File: src/rtl/pipeline_ctrl_pkg.sv
// Shared types and constants for the pipeline hazard/sequencing controller.
package pipe_ctrl_pkg;
  typedef enum logic {RUN = 1'b0, MULDIV = 1'b1} state_t;
  localparam logic [4:0] X0 = 5'd0;
endpackage

File: src/rtl/pipeline_ctrl_if.sv
// Datapath <-> controller signal bundle: hazard sources in, stage enables/clears out.
interface pipeline_ctrl_if #(parameter int CNT_W = 32);
  logic [4:0]       rs1_d, rs2_d, rd_e;
  logic             use_rs1_d, use_rs2_d;
  logic             mem_read_e, muldiv_e, redirect_e;
  logic             mem_req_m, mem_ready_m;
  logic             pc_we, fd_we, de_we, em_we, mw_we;
  logic             fd_clr, de_clr, em_clr, mw_clr;
  logic             muldiv_busy;
  logic [CNT_W-1:0] stall_count, flush_count;

  modport master (
    output rs1_d, rs2_d, rd_e, use_rs1_d, use_rs2_d, mem_read_e, muldiv_e,
           redirect_e, mem_req_m, mem_ready_m,
    input  pc_we, fd_we, de_we, em_we, mw_we, fd_clr, de_clr, em_clr, mw_clr,
           muldiv_busy, stall_count, flush_count
  );
  modport slave (
    input  rs1_d, rs2_d, rd_e, use_rs1_d, use_rs2_d, mem_read_e, muldiv_e,
           redirect_e, mem_req_m, mem_ready_m,
    output pc_we, fd_we, de_we, em_we, mw_we, fd_clr, de_clr, em_clr, mw_clr,
           muldiv_busy, stall_count, flush_count
  );
endinterface

File: src/rtl/pipeline_ctrl_sat_counter.sv
// Saturating up-counter used for the stall/flush performance counters.
module sat_counter #(
  parameter int W = 32
) (
  input  logic         clk,
  input  logic         reset,
  input  logic         i_inc,
  output logic [W-1:0] o_count
);
  logic [W-1:0] r_count;

  always_ff @(posedge clk or posedge reset) begin
    if (reset)                        r_count <= '0;
    else if (i_inc && ~&r_count)      r_count <= r_count + 1'b1;
  end

  assign o_count = r_count;
endmodule

File: src/rtl/pipeline_ctrl.sv
// Five-stage pipeline hazard controller: load-use, redirect, mul/div occupancy
// and data-memory wait, producing per-stage capture enables and bubble clears.
module pipeline_ctrl
  import pipe_ctrl_pkg::*;
#(
  parameter int MULDIV_LAT = 4,
  parameter int CNT_W      = 32
) (
  input logic             clk,
  input logic             reset,
  pipeline_ctrl_if.slave  bus
);
  localparam int CW = (MULDIV_LAT > 2) ? $clog2(MULDIV_LAT) : 1;
  localparam logic [CW-1:0] LAST = CW'(MULDIV_LAT - 1);

  state_t        r_state;
  logic [CW-1:0] r_cnt;

  logic w_mem_wait, w_load_use, w_md_stall, w_release, w_flush;
  logic w_pc_we, w_fd_we, w_de_we, w_em_we, w_mw_we;
  logic w_fd_clr, w_de_clr, w_em_clr, w_mw_clr;

  assign w_mem_wait = bus.mem_req_m & ~bus.mem_ready_m;
  assign w_load_use = bus.mem_read_e & (bus.rd_e != X0) &
                      ((bus.use_rs1_d & (bus.rs1_d == bus.rd_e)) |
                       (bus.use_rs2_d & (bus.rs2_d == bus.rd_e)));
  assign w_md_stall = ((r_state == RUN) & bus.muldiv_e) |
                      ((r_state == MULDIV) & (r_cnt < LAST));
  assign w_release  = (r_state == MULDIV) & (r_cnt == LAST);

  always_comb begin
    {w_pc_we, w_fd_we, w_de_we, w_em_we, w_mw_we} = 5'b11111;
    {w_fd_clr, w_de_clr, w_em_clr, w_mw_clr}      = 4'b0000;
    w_flush = 1'b0;
    if (w_mem_wait) begin
      {w_pc_we, w_fd_we, w_de_we, w_em_we} = 4'b0000;
      w_mw_clr = 1'b1;
    end else if (w_md_stall) begin
      {w_pc_we, w_fd_we, w_de_we} = 3'b000;
      w_em_clr = 1'b1;
    end else if (w_release) begin
      w_flush = 1'b0;
    end else if (bus.redirect_e) begin
      w_fd_clr = 1'b1;
      w_de_clr = 1'b1;
      w_flush  = 1'b1;
    end else if (w_load_use) begin
      {w_pc_we, w_fd_we} = 2'b00;
      w_de_clr = 1'b1;
    end
    // Reset forces every control low regardless of the inputs.
    if (reset) begin
      {w_pc_we, w_fd_we, w_de_we, w_em_we, w_mw_we} = 5'b00000;
      {w_fd_clr, w_de_clr, w_em_clr, w_mw_clr}      = 4'b0000;
      w_flush = 1'b0;
    end
  end

  always_ff @(posedge clk or posedge reset) begin
    if (reset) begin
      r_state <= RUN;
      r_cnt   <= '0;
    end else if (!w_mem_wait) begin
      case (r_state)
        RUN: if (bus.muldiv_e) begin
          r_state <= MULDIV;
          r_cnt   <= CW'(1);
        end
        MULDIV: if (r_cnt < LAST) begin
          r_cnt <= r_cnt + 1'b1;
        end else begin
          r_state <= RUN;
          r_cnt   <= '0;
        end
        default: r_state <= RUN;
      endcase
    end
  end

  assign bus.pc_we  = w_pc_we;
  assign bus.fd_we  = w_fd_we;
  assign bus.de_we  = w_de_we;
  assign bus.em_we  = w_em_we;
  assign bus.mw_we  = w_mw_we;
  assign bus.fd_clr = w_fd_clr & w_fd_we;
  assign bus.de_clr = w_de_clr & w_de_we;
  assign bus.em_clr = w_em_clr & w_em_we;
  assign bus.mw_clr = w_mw_clr & w_mw_we;
  assign bus.muldiv_busy = (r_state == MULDIV);

  sat_counter #(.W(CNT_W)) u_stall_cnt (
    .clk(clk), .reset(reset), .i_inc(~w_pc_we), .o_count(bus.stall_count)
  );
  sat_counter #(.W(CNT_W)) u_flush_cnt (
    .clk(clk), .reset(reset), .i_inc(w_flush), .o_count(bus.flush_count)
  );
endmodule

File: src/flat_wrapper.sv
// flat-port wrapper written by rule: the top's interface ports become plain ports
module pipeline_ctrl_flat import pipe_ctrl_pkg::*;
#(
  parameter int MULDIV_LAT = 4,
  parameter int CNT_W      = 32
)
  (clk, reset, bus_rs1_d, bus_rs2_d, bus_rd_e, bus_use_rs1_d, bus_use_rs2_d, bus_mem_read_e, bus_muldiv_e, bus_redirect_e, bus_mem_req_m, bus_mem_ready_m, bus_pc_we, bus_fd_we, bus_de_we, bus_em_we, bus_mw_we, bus_fd_clr, bus_de_clr, bus_em_clr, bus_mw_clr, bus_muldiv_busy, bus_stall_count, bus_flush_count);
  pipeline_ctrl_if #(.CNT_W(CNT_W)) bus_i ();
  input logic clk;
  input logic reset;
  input wire logic [$bits(bus_i.rs1_d)-1:0] bus_rs1_d;
  input wire logic [$bits(bus_i.rs2_d)-1:0] bus_rs2_d;
  input wire logic [$bits(bus_i.rd_e)-1:0] bus_rd_e;
  input wire logic [$bits(bus_i.use_rs1_d)-1:0] bus_use_rs1_d;
  input wire logic [$bits(bus_i.use_rs2_d)-1:0] bus_use_rs2_d;
  input wire logic [$bits(bus_i.mem_read_e)-1:0] bus_mem_read_e;
  input wire logic [$bits(bus_i.muldiv_e)-1:0] bus_muldiv_e;
  input wire logic [$bits(bus_i.redirect_e)-1:0] bus_redirect_e;
  input wire logic [$bits(bus_i.mem_req_m)-1:0] bus_mem_req_m;
  input wire logic [$bits(bus_i.mem_ready_m)-1:0] bus_mem_ready_m;
  output wire logic [$bits(bus_i.pc_we)-1:0] bus_pc_we;
  output wire logic [$bits(bus_i.fd_we)-1:0] bus_fd_we;
  output wire logic [$bits(bus_i.de_we)-1:0] bus_de_we;
  output wire logic [$bits(bus_i.em_we)-1:0] bus_em_we;
  output wire logic [$bits(bus_i.mw_we)-1:0] bus_mw_we;
  output wire logic [$bits(bus_i.fd_clr)-1:0] bus_fd_clr;
  output wire logic [$bits(bus_i.de_clr)-1:0] bus_de_clr;
  output wire logic [$bits(bus_i.em_clr)-1:0] bus_em_clr;
  output wire logic [$bits(bus_i.mw_clr)-1:0] bus_mw_clr;
  output wire logic [$bits(bus_i.muldiv_busy)-1:0] bus_muldiv_busy;
  output wire logic [$bits(bus_i.stall_count)-1:0] bus_stall_count;
  output wire logic [$bits(bus_i.flush_count)-1:0] bus_flush_count;
  assign bus_i.rs1_d = bus_rs1_d;
  assign bus_i.rs2_d = bus_rs2_d;
  assign bus_i.rd_e = bus_rd_e;
  assign bus_i.use_rs1_d = bus_use_rs1_d;
  assign bus_i.use_rs2_d = bus_use_rs2_d;
  assign bus_i.mem_read_e = bus_mem_read_e;
  assign bus_i.muldiv_e = bus_muldiv_e;
  assign bus_i.redirect_e = bus_redirect_e;
  assign bus_i.mem_req_m = bus_mem_req_m;
  assign bus_i.mem_ready_m = bus_mem_ready_m;
  assign bus_pc_we = bus_i.pc_we;
  assign bus_fd_we = bus_i.fd_we;
  assign bus_de_we = bus_i.de_we;
  assign bus_em_we = bus_i.em_we;
  assign bus_mw_we = bus_i.mw_we;
  assign bus_fd_clr = bus_i.fd_clr;
  assign bus_de_clr = bus_i.de_clr;
  assign bus_em_clr = bus_i.em_clr;
  assign bus_mw_clr = bus_i.mw_clr;
  assign bus_muldiv_busy = bus_i.muldiv_busy;
  assign bus_stall_count = bus_i.stall_count;
  assign bus_flush_count = bus_i.flush_count;
  pipeline_ctrl #(.MULDIV_LAT(MULDIV_LAT), .CNT_W(CNT_W)) u_core (.clk(clk), .reset(reset), .bus(bus_i));
endmodule
File: config.mk
export PLATFORM = ihp-sg13g2
export DESIGN_NAME = pipeline_ctrl_flat
export DESIGN_NICKNAME = d
export VERILOG_FILES = /design/src/rtl/pipeline_ctrl_pkg.sv /design/src/rtl/pipeline_ctrl_if.sv /design/src/rtl/pipeline_ctrl_sat_counter.sv /design/src/rtl/pipeline_ctrl.sv /design/src/flat_wrapper.sv
export SDC_FILE = /design/constraint.sdc
export NUM_CORES = 1
export LEC_CHECK = 0
export ABC_CLOCK_PERIOD_IN_PS = 4900
export BUFFER_PORTS_ARGS = -buffer_cell sg13g2_buf_4
export CAP_MARGIN = 20
export CORE_MARGIN = 30
export CORE_UTILIZATION = 58
export CTS_CLUSTER_SIZE = 7
export DETAILED_ROUTE_END_ITERATION = 7
export PLACE_DENSITY = 0.88
export SLEW_MARGIN = 20
export SYNTH_ARGS = -nofsm -noshare
export SYNTH_HDL_FRONTEND = slang
export SYNTH_SLANG_ARGS = --single-unit
File: constraint.sdc
create_clock -name clk -period 4.9 [get_ports clk]
set_clock_uncertainty 0.05 [all_clocks]
set_input_delay 0.245 -clock clk [delete_from_list [all_inputs] [get_ports clk]]
set_output_delay 0.245 -clock clk [all_outputs]
set_load 0.05 [all_outputs]
# Yosys cells after proc, flatten, opt, wreduce, memory -nomap -nowiden

Index checks and enable logic that the tools add are counted.

Bits of input ports: 24
Word-level logic and storage cells: 72
Flip-flop bits (word level): 67

$lt $le $gt $ge: 1
Add/subtract/negate cells: 3
Reductions and logical operators: 8
Bitwise operators: 18
Multiplexer cells: 34
Equality and inequality tests: 4

Operator list:

| cell                                          | count |
|---|---|
| adder 32 x 1 -> 32 bit, second input constant | 2 |
| AND reduction 32 bit                          | 2 |
| 2-to-1 mux 1 bit                              | 30 |
| bitwise AND 1 bit                             | 12 |
| == test 5 bit                                 | 2 |
| nonzero test 5 bit                            | 1 |
| 2-to-1 mux 2 bit                              | 2 |
| inverter 1 bit                                | 4 |
| one-hot mux 2 bit (2 select lines)            | 1 |
| adder 2 x 1 -> 2 bit, second input constant   | 1 |
| == test 2 bit, second input constant          | 1 |
| logical AND 1 bit                             | 2 |
| zero test 1 bit                               | 2 |
| < comparator 2 bit, second input constant     | 1 |
| inequality test 2 bit, second input constant  | 1 |
| bitwise OR 1 bit                              | 2 |
| one-hot mux 1 bit (2 select lines)            | 1 |
| AND reduction 2 bit                           | 1 |

# Depth between registers and ports, before layout

Gate-level depths: netlist (run 1).

Depth after elaboration: 12
Depth in mapped cells: 8
Depth with buffers taken out: 7

# Hierarchy

From an unflattened synthesis (run 1), not the netlist that was laid out.

Cells, all modules: 361
Area total of the unflattened synthesis: 6,382.9 µm²

By module, submodules not included:

| module        | times used | area an instance (µm²) | cells each | seq. area each (µm²) |
|---|---|---|---|---|
| sat_counter   | 2          | 2,866.7                | 156        | 1,567.6 |
| pipeline_ctrl | 1          | 649.5                  | 49         | 147.0 |

# Worst setup path before layout (run 1)

Ideal clock, no wire load.

Kind: input port to output port
Start: in reset
End: out bus_pc_we
Arrival time: 2.900 ns
Path buffers: 3
Stages on the path: 8
Setup slack: 1.705 ns
Cell sequence: inv_1 nand2_1 nor2b_1 o21ai_1 buf_1 buf_1 inv_1 buf_1

Cells in the longest elaborated chain, start to end: 1

RTL lines:

| element            | RTL line           | source |
|---|---|---|
| start: declaration | flat_wrapper.sv:10 | `input logic reset;` |
| 2-to-1 mux 1 bit   | n/a                |  |
| end: declaration   | flat_wrapper.sv:21 | `output wire logic [$bits(bus_i.pc_we)-1:0] bus_pc_we;` |

No other way between the ends.

# Worst setup path in the final report (run 1)

Start: reg u_core.u_stall_cnt.r_count[2] (netlist: u_core.u_stall_cnt.o_count[2])
End: reg u_core.u_stall_cnt.r_count[9] (netlist: u_core.u_stall_cnt.o_count[9])

Cells in the longest elaborated chain, start to end: 3
Elaborated cells between the ends (all ways): 4

RTL lines:

| element                                                        | RTL line                        | source |
|---|---|---|
| start: declaration                                             | pipeline_ctrl_sat_counter.sv:10 | `logic [W-1:0] r_count;` |
| start signal: assignment                                       | pipeline_ctrl_sat_counter.sv:14 | `else if (i_inc && ~&r_count) r_count <= r_count + 1'b1;` |
| branches (longest 3 deep; another with adder 32 x 1 -> 32 bit) | n/a                             |  |

Parallel ways; which one is timed is not known.
A chain may end at the register's enable or synchronous reset.

==> metrics, run 1 <==
netlist area before placement=6193 um2; sequential share of power=0.559; WP data required=5.05 ns; FP Rows=27; Worst IR Drop VDD=1.659 mV; Final Cycle Share=0.4330; final setup violation count=0; Vias=2800; Setup Total Neg Slack=0 ns; post-layout minimum cycle time=2.122 ns; Avg Cell Area, Syn=18.43 um2; top-count cell post-synth=dfrbpq_1; DRC violations left=0; maximum clock path buffer count=2; combinational fraction of design power=0.176; most frequent cell on the critical path=nand4_1; RSZ-0062 raised after global routing=false; Cell variety after synth=30; Mapped Nets=360; Via density=5.932; Setup crit start kind=flop; Worst-Skew Late Latency=0.33 ns; relative slew slack=0.8055; sw power=0.3605 mW; Final GP Congestion=0.5485; Leakage Power=211.4 nW; failing checks=fanout limit; HP Class=primary input to flop; Worst Tran Pin Value=0.4878 ns; Slowest-stage cell, CP=nor4_1; First-pass DRT Iterations=4; register area share after synthesis=0.5300; Seq cells post-synth=67; DIE WIDTH=163.3 um; cells along the critical path=nand4_1 > nor4_1 > nand4_1 > buf_1 > buf_1 > nor2b_1 > nand4_1 > xnor2_1; status=finished with violations; CP max FO=8; Fmax=471.3 MHz; list of most frequent post-synthesis cells=dfrbpq_1 (67), xnor2_1 (44), nand4_1 (30); depth of the CTS H-tree=4; pre-CTS setup slack=2.858 ns; Synth Instances=336; sw frac=0.2349; Starting Density=0.5907; arrival time worst endpoint=2.27 ns; YS warnings=1; Max stage delay on crit path=0.46 ns; final hold vios=0; setup bufs post-CTS=0; Max Cap Viol=0; CP bufs+invs=2; clock buffer count from CTS=17; gr usage total=0.06886; Nets=485; total gr overflow=0; clock power share=0.265; Clk pin slew, worst setup/hold paths=0.03 ns; Placeable Area=10480 um2; initial antenna violation count=0; IO Port Bufs=97; power per cell area=188.9 nW/um2; CTS tree=done; Internal=1.174 mW; Detail Route Antenna Nets=0; Routed WL=13330 um; Starting DRT DRC Count=155; n_taps=0; TritonCTS sink count=67; Setup WS post-layout=2.778 ns; HPWL after DPL=10800 um; crit path kind=flop to flop; Root Buffer=buf_4; delay-heaviest family, CP=simple AND/OR/NAND/NOR gates; layout cell share with drive strength beyond 1=0.2542; max-fanout violation count=1; post_cts resized=0; CTS Hold Bufs=0; vias in the first global route=2927; largest cells by area after synthesis=dfrbpq_1 (53%), xnor2_1 (10%), nand4_1 (5.3%); first-pass GRT wire length=20290 um; largest net degree at the start of global routing=17; cell taking the most area after synthesis=dfrbpq_1; # IOs=98; synth-to-layout area growth=31.17%; Setup crit end kind=flop; wire per inst=28.23 um; Final Slew Violations=0; fill count=440; die height=163.3 um; Synth Flop Type=dfrbpq_1; Die ar.=26680 um2; area fraction of the dominant cell type after synthesis=0.5300; Diodes inserted=0
-- metrics by stage --
| stage | utilization | instance area [um2] | hold slack [ns] | power (mW) | std cells |
|---|---|---|---|---|---|
| finish | 0.7748 | 8123 | 0.05863 | 1.534 | 472 |
| global route | 0.7748 | 8123 | 0.05506 | 1.588 | 472 |
| CTS | 0.7748 | 8123 | 0.04813 | 1.546 | 472 |
| detailed placement | 0.7307 | 7660 | 0.2372 | 1.139 | 442 |
| global placement | 0.7307 | 7660 | 0.2325 | 1.129 | 442 |
| floorplan | - | 6193 | 0.2393 | 1.025 | 336 |
-- cells in the final DEF (no fill, tap or decap), types with 6 or more instances in the layout --
master | synthesis | final
buf_4 | 0 | 98
dfrbpq_1 | 67 | 67
xnor2_1 | 44 | 44
nand4_1 | 30 | 30
nand3_1 | 29 | 29
inv_1 | 15 | 28
nand2_1 | 24 | 24
buf_1 | 6 | 18
nor2_1 | 17 | 17
xor2_1 | 17 | 17
buf_8 | 0 | 16
and2_1 | 11 | 11
and4_1 | 8 | 8
mux2_1 | 8 | 8
nor2b_1 | 7 | 7
a21oi_1 | 7 | 7
nor4_1 | 6 | 6
nand2b_1 | 6 | 6
-- registers in the layout, indices dropped and copies added (netlist names) --
| register | count |
|---|---|
| u_core.bus.muldiv_busy | 1 |
| u_core.r_cnt | 2 |
| u_core.u_flush_cnt.o_count | 32 |
| u_core.u_stall_cnt.o_count | 32 |
-- cell families (layout without fill, tap and decap cells) --
logic type / after synthesis / count (layout) / synth area share
AO/OA/AOI/OAI: 15 / 15 / 0.02430
flip-flops: 67 / 67 / 0.5300
XOR/XNOR: 61 / 61 / 0.1430
buffers and inverters: 24 / 160 / 0.02461
multiplexers: 8 / 8 / 0.02344
AND/OR/NAND/NOR: 161 / 161 / 0.2546
-- final timing paths --
path                                                from                             end  slack [ns]  cells after the start
min reg2reg                u_core.u_flush_cnt.o_count[6]   u_core.u_flush_cnt.o_count[6]        0.24                      1
min in group asynchronous                          reset   u_core.u_stall_cnt.o_count[2]        0.30                      3
max in group asynchronous                          reset  u_core.u_flush_cnt.o_count[30]        3.90                      5
max                        u_core.u_stall_cnt.o_count[2]   u_core.u_stall_cnt.o_count[9]        2.78                      8
min                                         bus_muldiv_e          u_core.bus.muldiv_busy        0.06                      3
max reg2reg                u_core.u_stall_cnt.o_count[2]   u_core.u_stall_cnt.o_count[9]        2.78                      8
-- tightest hold or removal path: stages --
cell,delay (ns)
buf_4,0.06
a21oi_1,0.06
a21oi_1,0.03
-- power by group through the flow --
stage / Sequential [mW] / Combinational (mW) / Clock (mW)
after floorplan: 0.929 / 0.0963 / 0
after global placement: 0.863 / 0.266 / 0
after detailed placement: 0.865 / 0.274 / 0
after CTS: 0.858 / 0.274 / 0.414
after global routing: 0.863 / 0.288 / 0.437
final: 0.857 / 0.270 / 0.407
-- layout make-up --
type / instances / area (um2) / share of cell area
multi-input cells: 245 / 2758 / 0.3395
clock inverters: 13 / 70.76 / 0.008711
inverters: 15 / 81.65 / 0.01005
clock buffers: 17 / 391.9 / 0.04825
repair buffers: 115 / 1539 / 0.1894
flip-flops and latches: 67 / 3282 / 0.4041
-- per-layer routing --
metal   track usage  vias up  routed length [um]
Metal5            0        -                   0
Metal4            0        0                 200
Metal3       0.1011       41                5546
Metal2       0.1836     1268                7578
Metal1            -     1491                   -
Power figures use the tool's default switching activity.
==> run 2: changes to the inputs <==
ABC_CLOCK_PERIOD_IN_PS = 2150   (was 4900)
CORE_UTILIZATION = 54   (was 58)
PLACE_DENSITY = 0.82   (was 0.88)
clock period = 2.15 ns   (was 4.9 ns; I/O delays follow)
==> run 2 against run 1 <==
Net effect: the run still ends with fanout limit unresolved; power is 130% higher; routed wire length rose by 1.3%; clock power up 130%; utilization is 5.1 points lower; sequential power increased by 130%; register-to-register slack got worse by 2.6 ns; sequential cell count did not move; hold slack worse by 0.0092 ns; worst setup slack got worse by 2.6 ns; first-iteration DRC count shrank 40%; critical path type unchanged; highest routed layer unchanged.
==> metrics, run 2 (synthesis gave the netlist of run 1 again) <==
CP max FO=8 (unchanged); Starting DRT DRC Count=93 (was 155); hold path depth=4 (was 3); Placeable Area=11280 um2 (was 10480 um2); WP data required=2.28 ns (was 5.05 ns); most frequent cell on the critical path=nand4_1 (unchanged); final non-filler cell total=476 (was 472); clock buffer count from CTS=17 (unchanged); wire per inst=28.36 um (was 28.23 um); failing checks=fanout limit (unchanged); HPWL after DPL=10910 um (was 10800 um); cells along the critical path=nand4_1 > nor4_1 > nand4_1 > buf_1 > nand4_1 > xnor2_1 (was nand4_1 > nor4_1 > nand4_1 > buf_1 > buf_1 > nor2b_1 > nand4_1 > xnor2_1); Worst IR Drop VDD=4.432 mV (was 1.659 mV); WL Metal4=98 um (was 200 um); worst reg2reg path depth=6 (was 8); Diodes inserted=0 (unchanged); relative slew slack=0.8141 (was 0.8055); CTS tree=done (unchanged); pre-CTS setup slack=0.2755 ns (was 2.858 ns); layout cell share with drive strength beyond 1=0.2542 (about the same); Setup WS post-layout=0.1957 ns (was 2.778 ns); IO Port Bufs=97 (unchanged); TritonCTS sink count=67 (unchanged); initial antenna violation count=0 (unchanged); first-pass GRT wire length=20760 um (was 20290 um); most frequent cells in the layout=buf_4 (98), dfrbpq_1 (67), xnor2_1 (44), nand4_1 (30), nand3_1 (29) (unchanged); depth of the CTS H-tree=4 (unchanged); Starting Density=0.5491 (was 0.5907); DRC violations left=0 (unchanged); Max Cap Viol=0 (unchanged); Detail Route Antenna Nets=0 (unchanged); gr usage total=0.06624 (was 0.06886); Routed WL=13500 um (was 13330 um); placed insts=445 (was 442); Final GP Congestion=0.5235 (was 0.5485); arrival time worst endpoint=2.09 ns (was 2.27 ns); Hold Path End=u_core.r_cnt[0] (was u_core.bus.muldiv_busy); Fmax=511.7 MHz (was 471.3 MHz); hold path start=bus_mem_ready_m (was bus_muldiv_e); HP Class=primary input to flop (unchanged); max-fanout violation count=1 (unchanged); First-pass DRT Iterations=6 (was 4); Die ar.=27920 um2 (was 26680 um2); Vias=2804 (was 2800); Finished Cell Area=8167 um2 (was 8123 um2); Final Cycle Share=0.9090 (was 0.4330); Post-DP Area=7688 um2 (was 7660 um2); maximum clock path buffer count=2 (unchanged); Setup Total Neg Slack=0 ns (unchanged); Clk pin slew, worst setup/hold paths=0.03 ns (about the same); final hold vios=0 (unchanged); RSZ-0062 raised after global routing=false (unchanged); n_taps=0 (unchanged); crit path kind=flop to flop (unchanged); Metal3 Routed Length=5532 um (was 5546 um); most common cell after layout, fill and taps aside=buf_4 (unchanged); worst reg-to-reg setup slack=0.20 ns (was 2.78 ns); die height=167.1 um (was 163.3 um); Root Buffer=buf_4 (unchanged); Setup crit start kind=flop (unchanged); largest net degree at the start of global routing=17 (unchanged); Leakage Power=253.5 nW (was 211.4 nW); critical register-to-register path startpoint=u_core.u_stall_cnt.o_count[2] (unchanged); synth-to-layout area growth=31.88% (was 31.17%); Slowest-stage cell, CP=nand4_1 (was nor4_1); Nets=489 (was 485); setup bufs post-CTS=0 (unchanged); # IOs=98 (unchanged); FP Rows=28 (was 27); Setup crit end kind=flop (unchanged); Final Slew Violations=0 (unchanged); wire length on Metal2=7866 um (was 7578 um); fill count=518 (was 440); DIE WIDTH=167.1 um (was 163.3 um); final setup violation count=0 (unchanged); power per cell area=429.6 nW/um2 (was 188.9 nW/um2); capture point of the worst reg-to-reg path=u_core.u_stall_cnt.o_count[19] (was u_core.u_stall_cnt.o_count[9]); Via density=5.891 (was 5.932); vias in the first global route=2933 (was 2927); status=finished with violations (unchanged); total gr overflow=0 (unchanged); Worst Tran Pin Value=0.4662 ns (was 0.4878 ns); Max stage delay on crit path=0.42 ns (was 0.46 ns); Worst-Skew Late Latency=0.33 ns (about the same); post-layout minimum cycle time=1.954 ns (was 2.122 ns)
==> run 2: changes by cell type in the layout (fill, tap and decap cells not counted) <==
cell,delta
inv_4,+1
buf_1,+3
inv_1,-1
dlygate4sd3_1,+1
==> run 2: what timing repair did <==
| item | 4_1_cts | 5_1_grt |
|---|---|---|
| hold endpoints to repair | 1 | 0 |
| resized for setup | 0 | 0 |
| hold buffers | 1 | 0 |
==> run 2: layer usage <==
metal | up-vias | track usage | part of all wire
Metal1 | 1499 | - | -
Metal2 | 1287 | 0.1775 | 0.58
Metal3 | 18 | 0.09673 | 0.41
Metal4 | 0 | 0 | 0.0073
Metal5 | - | 0 | 0
==> run 2: per-stage QoR <==
stage          hold WS (ns)    util  total power, mW
6_report            0.04938  0.7241            3.508
3_5_place_dp         0.2374  0.6816            2.598
5_1_grt             0.04144  0.7241            3.625
4_1_cts             0.03259  0.7241            3.531
3_3_place_gp         0.2345  0.6816            2.576
2_1_floorplan        0.1766       -            2.333
==> run 2: power breakdown <==
part	internal [mW]	total (mW)	switching [mW]
logic	0.246	0.620	0.373
registers	1.85	1.96	0.100
clock network	0.578	0.933	0.356
total	2.68	3.51	0.829
==> run 2: area by class of cell <==
type	instances	area [um2]	share of cell area
sequential	67	3282	0.4019
timing repair buffer	119	1577	0.1931
clock inverter	13	70.76	0.008665
multi-input combinational	245	2758	0.3377
clock buffer	17	391.9	0.04799
inverter	15	87.09	0.01066
==> run 2: worst max-delay path by stage <==
stage          slack, ns  depth (start not counted)                             end                          start
2_1_floorplan       0.23                          8                       bus_pc_we         u_core.bus.muldiv_busy
3_3_place_gp        0.45                          6  u_core.u_stall_cnt.o_count[20]  u_core.u_stall_cnt.o_count[2]
3_5_place_dp        0.28                          6  u_core.u_stall_cnt.o_count[19]  u_core.u_stall_cnt.o_count[2]
4_1_cts             0.21                          6  u_core.u_stall_cnt.o_count[19]  u_core.u_stall_cnt.o_count[2]
5_1_grt             0.03                          6  u_core.u_stall_cnt.o_count[19]  u_core.u_stall_cnt.o_count[2]
6_report            0.20                          6  u_core.u_stall_cnt.o_count[19]  u_core.u_stall_cnt.o_count[2]
==> run 2: worst max-delay path, delay by kind of cell, from the launching register on <==
kind / cells / cell delay [ns]
and+or+nand+nor: 4 / 1.19
buffers and inverters: 1 / 0.23
DFF: 1 / 0.22
xor gates and xnor gates: 1 / 0.12
==> run 3: changes to the inputs <==
ABC_CLOCK_PERIOD_IN_PS = 2400   (was 2150)
CORE_UTILIZATION = 58   (was 54)
PLACE_DENSITY = 0.88   (was 0.82)
clock period = 2.4 ns   (was 2.15 ns; I/O delays follow)
==> run 3 against run 2 <==
Net effect: the run still ends with fanout limit unresolved; first-iteration DRC count grew 66%; utilization is 5.5 points higher; worst setup slack better by 0.35 ns; sequential power down 11%; via count is 2.0% higher; fmax rose by 5.2%; power fell by 10%; largest cell class unchanged.
==> metrics, run 3 (synthesis gave the netlist of run 1 again) <==
status=finished with violations (unchanged); failing checks=fanout limit (unchanged); Setup WS post-layout=0.5414 ns (was 0.1957 ns); Setup crit start kind=flop (unchanged); HPWL after DPL=11030 um (was 10910 um); hold path start=bus_redirect_e (was bus_mem_ready_m); clock buffer count from CTS=17 (unchanged); synth-to-layout area growth=31.85% (was 31.88%); maximum clock path buffer count=2 (unchanged); Leakage Power=216.0 nW (was 253.5 nW); TritonCTS sink count=67 (unchanged); register area=3282 um2 (unchanged); Hold Path End=u_core.u_flush_cnt.o_count[0] (was u_core.r_cnt[0]); relative slew slack=0.8201 (was 0.8141); total gr overflow=0 (unchanged); most frequent cell on the critical path=nand4_1 (unchanged); Nets=488 (was 489); final setup violation count=0 (unchanged); Placeable Area=10480 um2 (was 11280 um2); Slowest-stage cell, CP=nor4_1 (was nand4_1); fill count=403 (was 518); vias in the first global route=2924 (was 2933); CP max FO=8 (unchanged); Worst IR Drop VDD=4.844 mV (was 4.432 mV); Root Buffer=buf_4 (unchanged); Max stage delay on crit path=0.38 ns (was 0.42 ns); Max Cap Viol=0 (unchanged); FP Rows=27 (was 28); Via density=6.021 (was 5.891); HP Class=primary input to flop (unchanged); most common cell after layout, fill and taps aside=buf_4 (unchanged); Diodes inserted=0 (unchanged); gr usage total=0.07077 (was 0.06624); RSZ-0062 raised after global routing=false (unchanged); Final GP Congestion=0.5472 (was 0.5235); Final Cycle Share=0.7744 (was 0.9090); arrival time worst endpoint=2.01 ns (was 2.09 ns); WP data required=2.55 ns (was 2.28 ns); final hold vios=0 (unchanged); crit path kind=flop to flop (unchanged); power per cell area=386.0 nW/um2 (was 429.6 nW/um2); CTS tree=done (unchanged); first-pass GRT wire length=20620 um (was 20760 um); DRC violations left=0 (unchanged); pre-CTS setup slack=0.6122 ns (was 0.2755 ns); max-fanout violation count=1 (unchanged); capture point of the worst reg-to-reg path=u_core.u_stall_cnt.o_count[9] (was u_core.u_stall_cnt.o_count[19]); CTS Hold Bufs=2 (was 1); Starting DRT DRC Count=154 (was 93); delay-heaviest family, CP=simple AND/OR/NAND/NOR gates (unchanged); IO Port Bufs=97 (unchanged); cells along the critical path=nand4_1 > nor4_1 > nand4_1 > buf_1 > nor2b_1 > nand4_1 > xnor2_1 (was nand4_1 > nor4_1 > nand4_1 > buf_1 > nand4_1 > xnor2_1); Vias=2860 (was 2804); Worst Tran Pin Value=0.4512 ns (was 0.4662 ns); post-layout minimum cycle time=1.859 ns (was 1.954 ns); Starting Density=0.5907 (was 0.5491); layout cell share with drive strength beyond 1=0.2547 (was 0.2542); setup bufs post-CTS=0 (unchanged); Multi-input gate area=2758 um2 (unchanged); hold path depth=4 (unchanged); critical register-to-register path startpoint=u_core.u_stall_cnt.o_count[2] (unchanged); wire per inst=28.73 um (was 28.36 um); die height=163.3 um (was 167.1 um); initial antenna violation count=0 (unchanged); Setup Total Neg Slack=0 ns (unchanged); Setup crit end kind=flop (unchanged); post_cts resized=0 (unchanged); DIE WIDTH=163.3 um (was 167.1 um); Detail Route Antenna Nets=0 (unchanged); CP bufs+invs=1 (unchanged); depth of the CTS H-tree=4 (unchanged); worst reg-to-reg setup slack=0.54 ns (was 0.20 ns); Die ar.=26680 um2 (was 27920 um2); Routed WL=13650 um (was 13500 um); # IOs=98 (unchanged); Worst-Skew Late Latency=0.33 ns (about the same); Fmax=538.0 MHz (was 511.7 MHz); Clk pin slew, worst setup/hold paths=0.03 ns (about the same); worst reg2reg path depth=7 (was 6); Final Slew Violations=0 (unchanged); Worst setup startpoint=u_core.u_stall_cnt.o_count[2] (unchanged); largest net degree at the start of global routing=17 (unchanged); most frequent cells in the layout=buf_4 (98), dfrbpq_1 (67), xnor2_1 (44), nand4_1 (30), nand3_1 (29) (unchanged); n_taps=0 (unchanged); First-pass DRT Iterations=4 (was 6)
==> run 3: cell count changes in the layout (fill, tap and decap cells not counted) <==
cell           delta
buf_1             -2
dlygate4sd3_1     +1
inv_2             +1
inv_4             -1
==> run 3: worst max path at each step <==
stage / to / slack, ns / cells past startpoint
after floorplan: bus_pc_we / 0.11 / 8
after global placement: u_core.u_stall_cnt.o_count[9] / 0.73 / 7
after detailed placement: u_core.u_stall_cnt.o_count[9] / 0.61 / 7
after CTS: u_core.u_stall_cnt.o_count[9] / 0.60 / 7
after global routing: u_core.u_stall_cnt.o_count[9] / 0.40 / 7
final: u_core.u_stall_cnt.o_count[9] / 0.54 / 7
==> run 3: worst reg2reg max path, stage delays in order (launching register included) <==
cell and delay (ns):
dfrbpq_1 0.22, nand4_1 0.28, nor4_1 0.38, nand4_1 0.32
buf_1 0.20, nor2b_1 0.12, nand4_1 0.07, xnor2_1 0.09
==> run 3: per-layer routing <==
layer | routed length [um] | vias up | global-route usage | share of wire
Metal3 | 5420 | 77 | 0.1014 | 0.40
Metal4 | 273 | 0 | 0 | 0.020
Metal5 | 0 | - | 0 | 0
Metal2 | 7953 | 1282 | 0.1919 | 0.58
Metal1 | - | 1501 | - | -
==> run 3: layout make-up <==
type                            instances  area share
Inverter                               15     0.01022
Timing Repair Buffer                  118      0.1933
Clock buffer                           17     0.04800
Sequential cell                        67      0.4020
Clock inverter                         13    0.008667
Multi-Input combinational cell        245      0.3378
==> run 3: metrics by stage <==
stage / instance area [um2] / utilization / power [mW] / hold WS, ns / cells
6_report: 8165 / 0.7788 / 3.151 / 0.03375 / 475
5_1_grt: 8165 / 0.7788 / 3.259 / 0.03692 / 475
4_1_cts: 8165 / 0.7788 / 3.169 / 0.03320 / 475
2_1_floorplan: 6194 / - / 2.091 / 0.1891 / 336
3_5_place_dp: 7669 / 0.7316 / 2.332 / 0.2388 / 443
3_3_place_gp: 7669 / 0.7316 / 2.312 / 0.2302 / 443
==> run 3: report_power, final <==
| group | internal, mW | switching [mW] | total, mW |
|---|---|---|---|
| sequential | 1.66 | 0.0926 | 1.75 |
| combinational | 0.220 | 0.342 | 0.562 |
| clock | 0.518 | 0.317 | 0.835 |
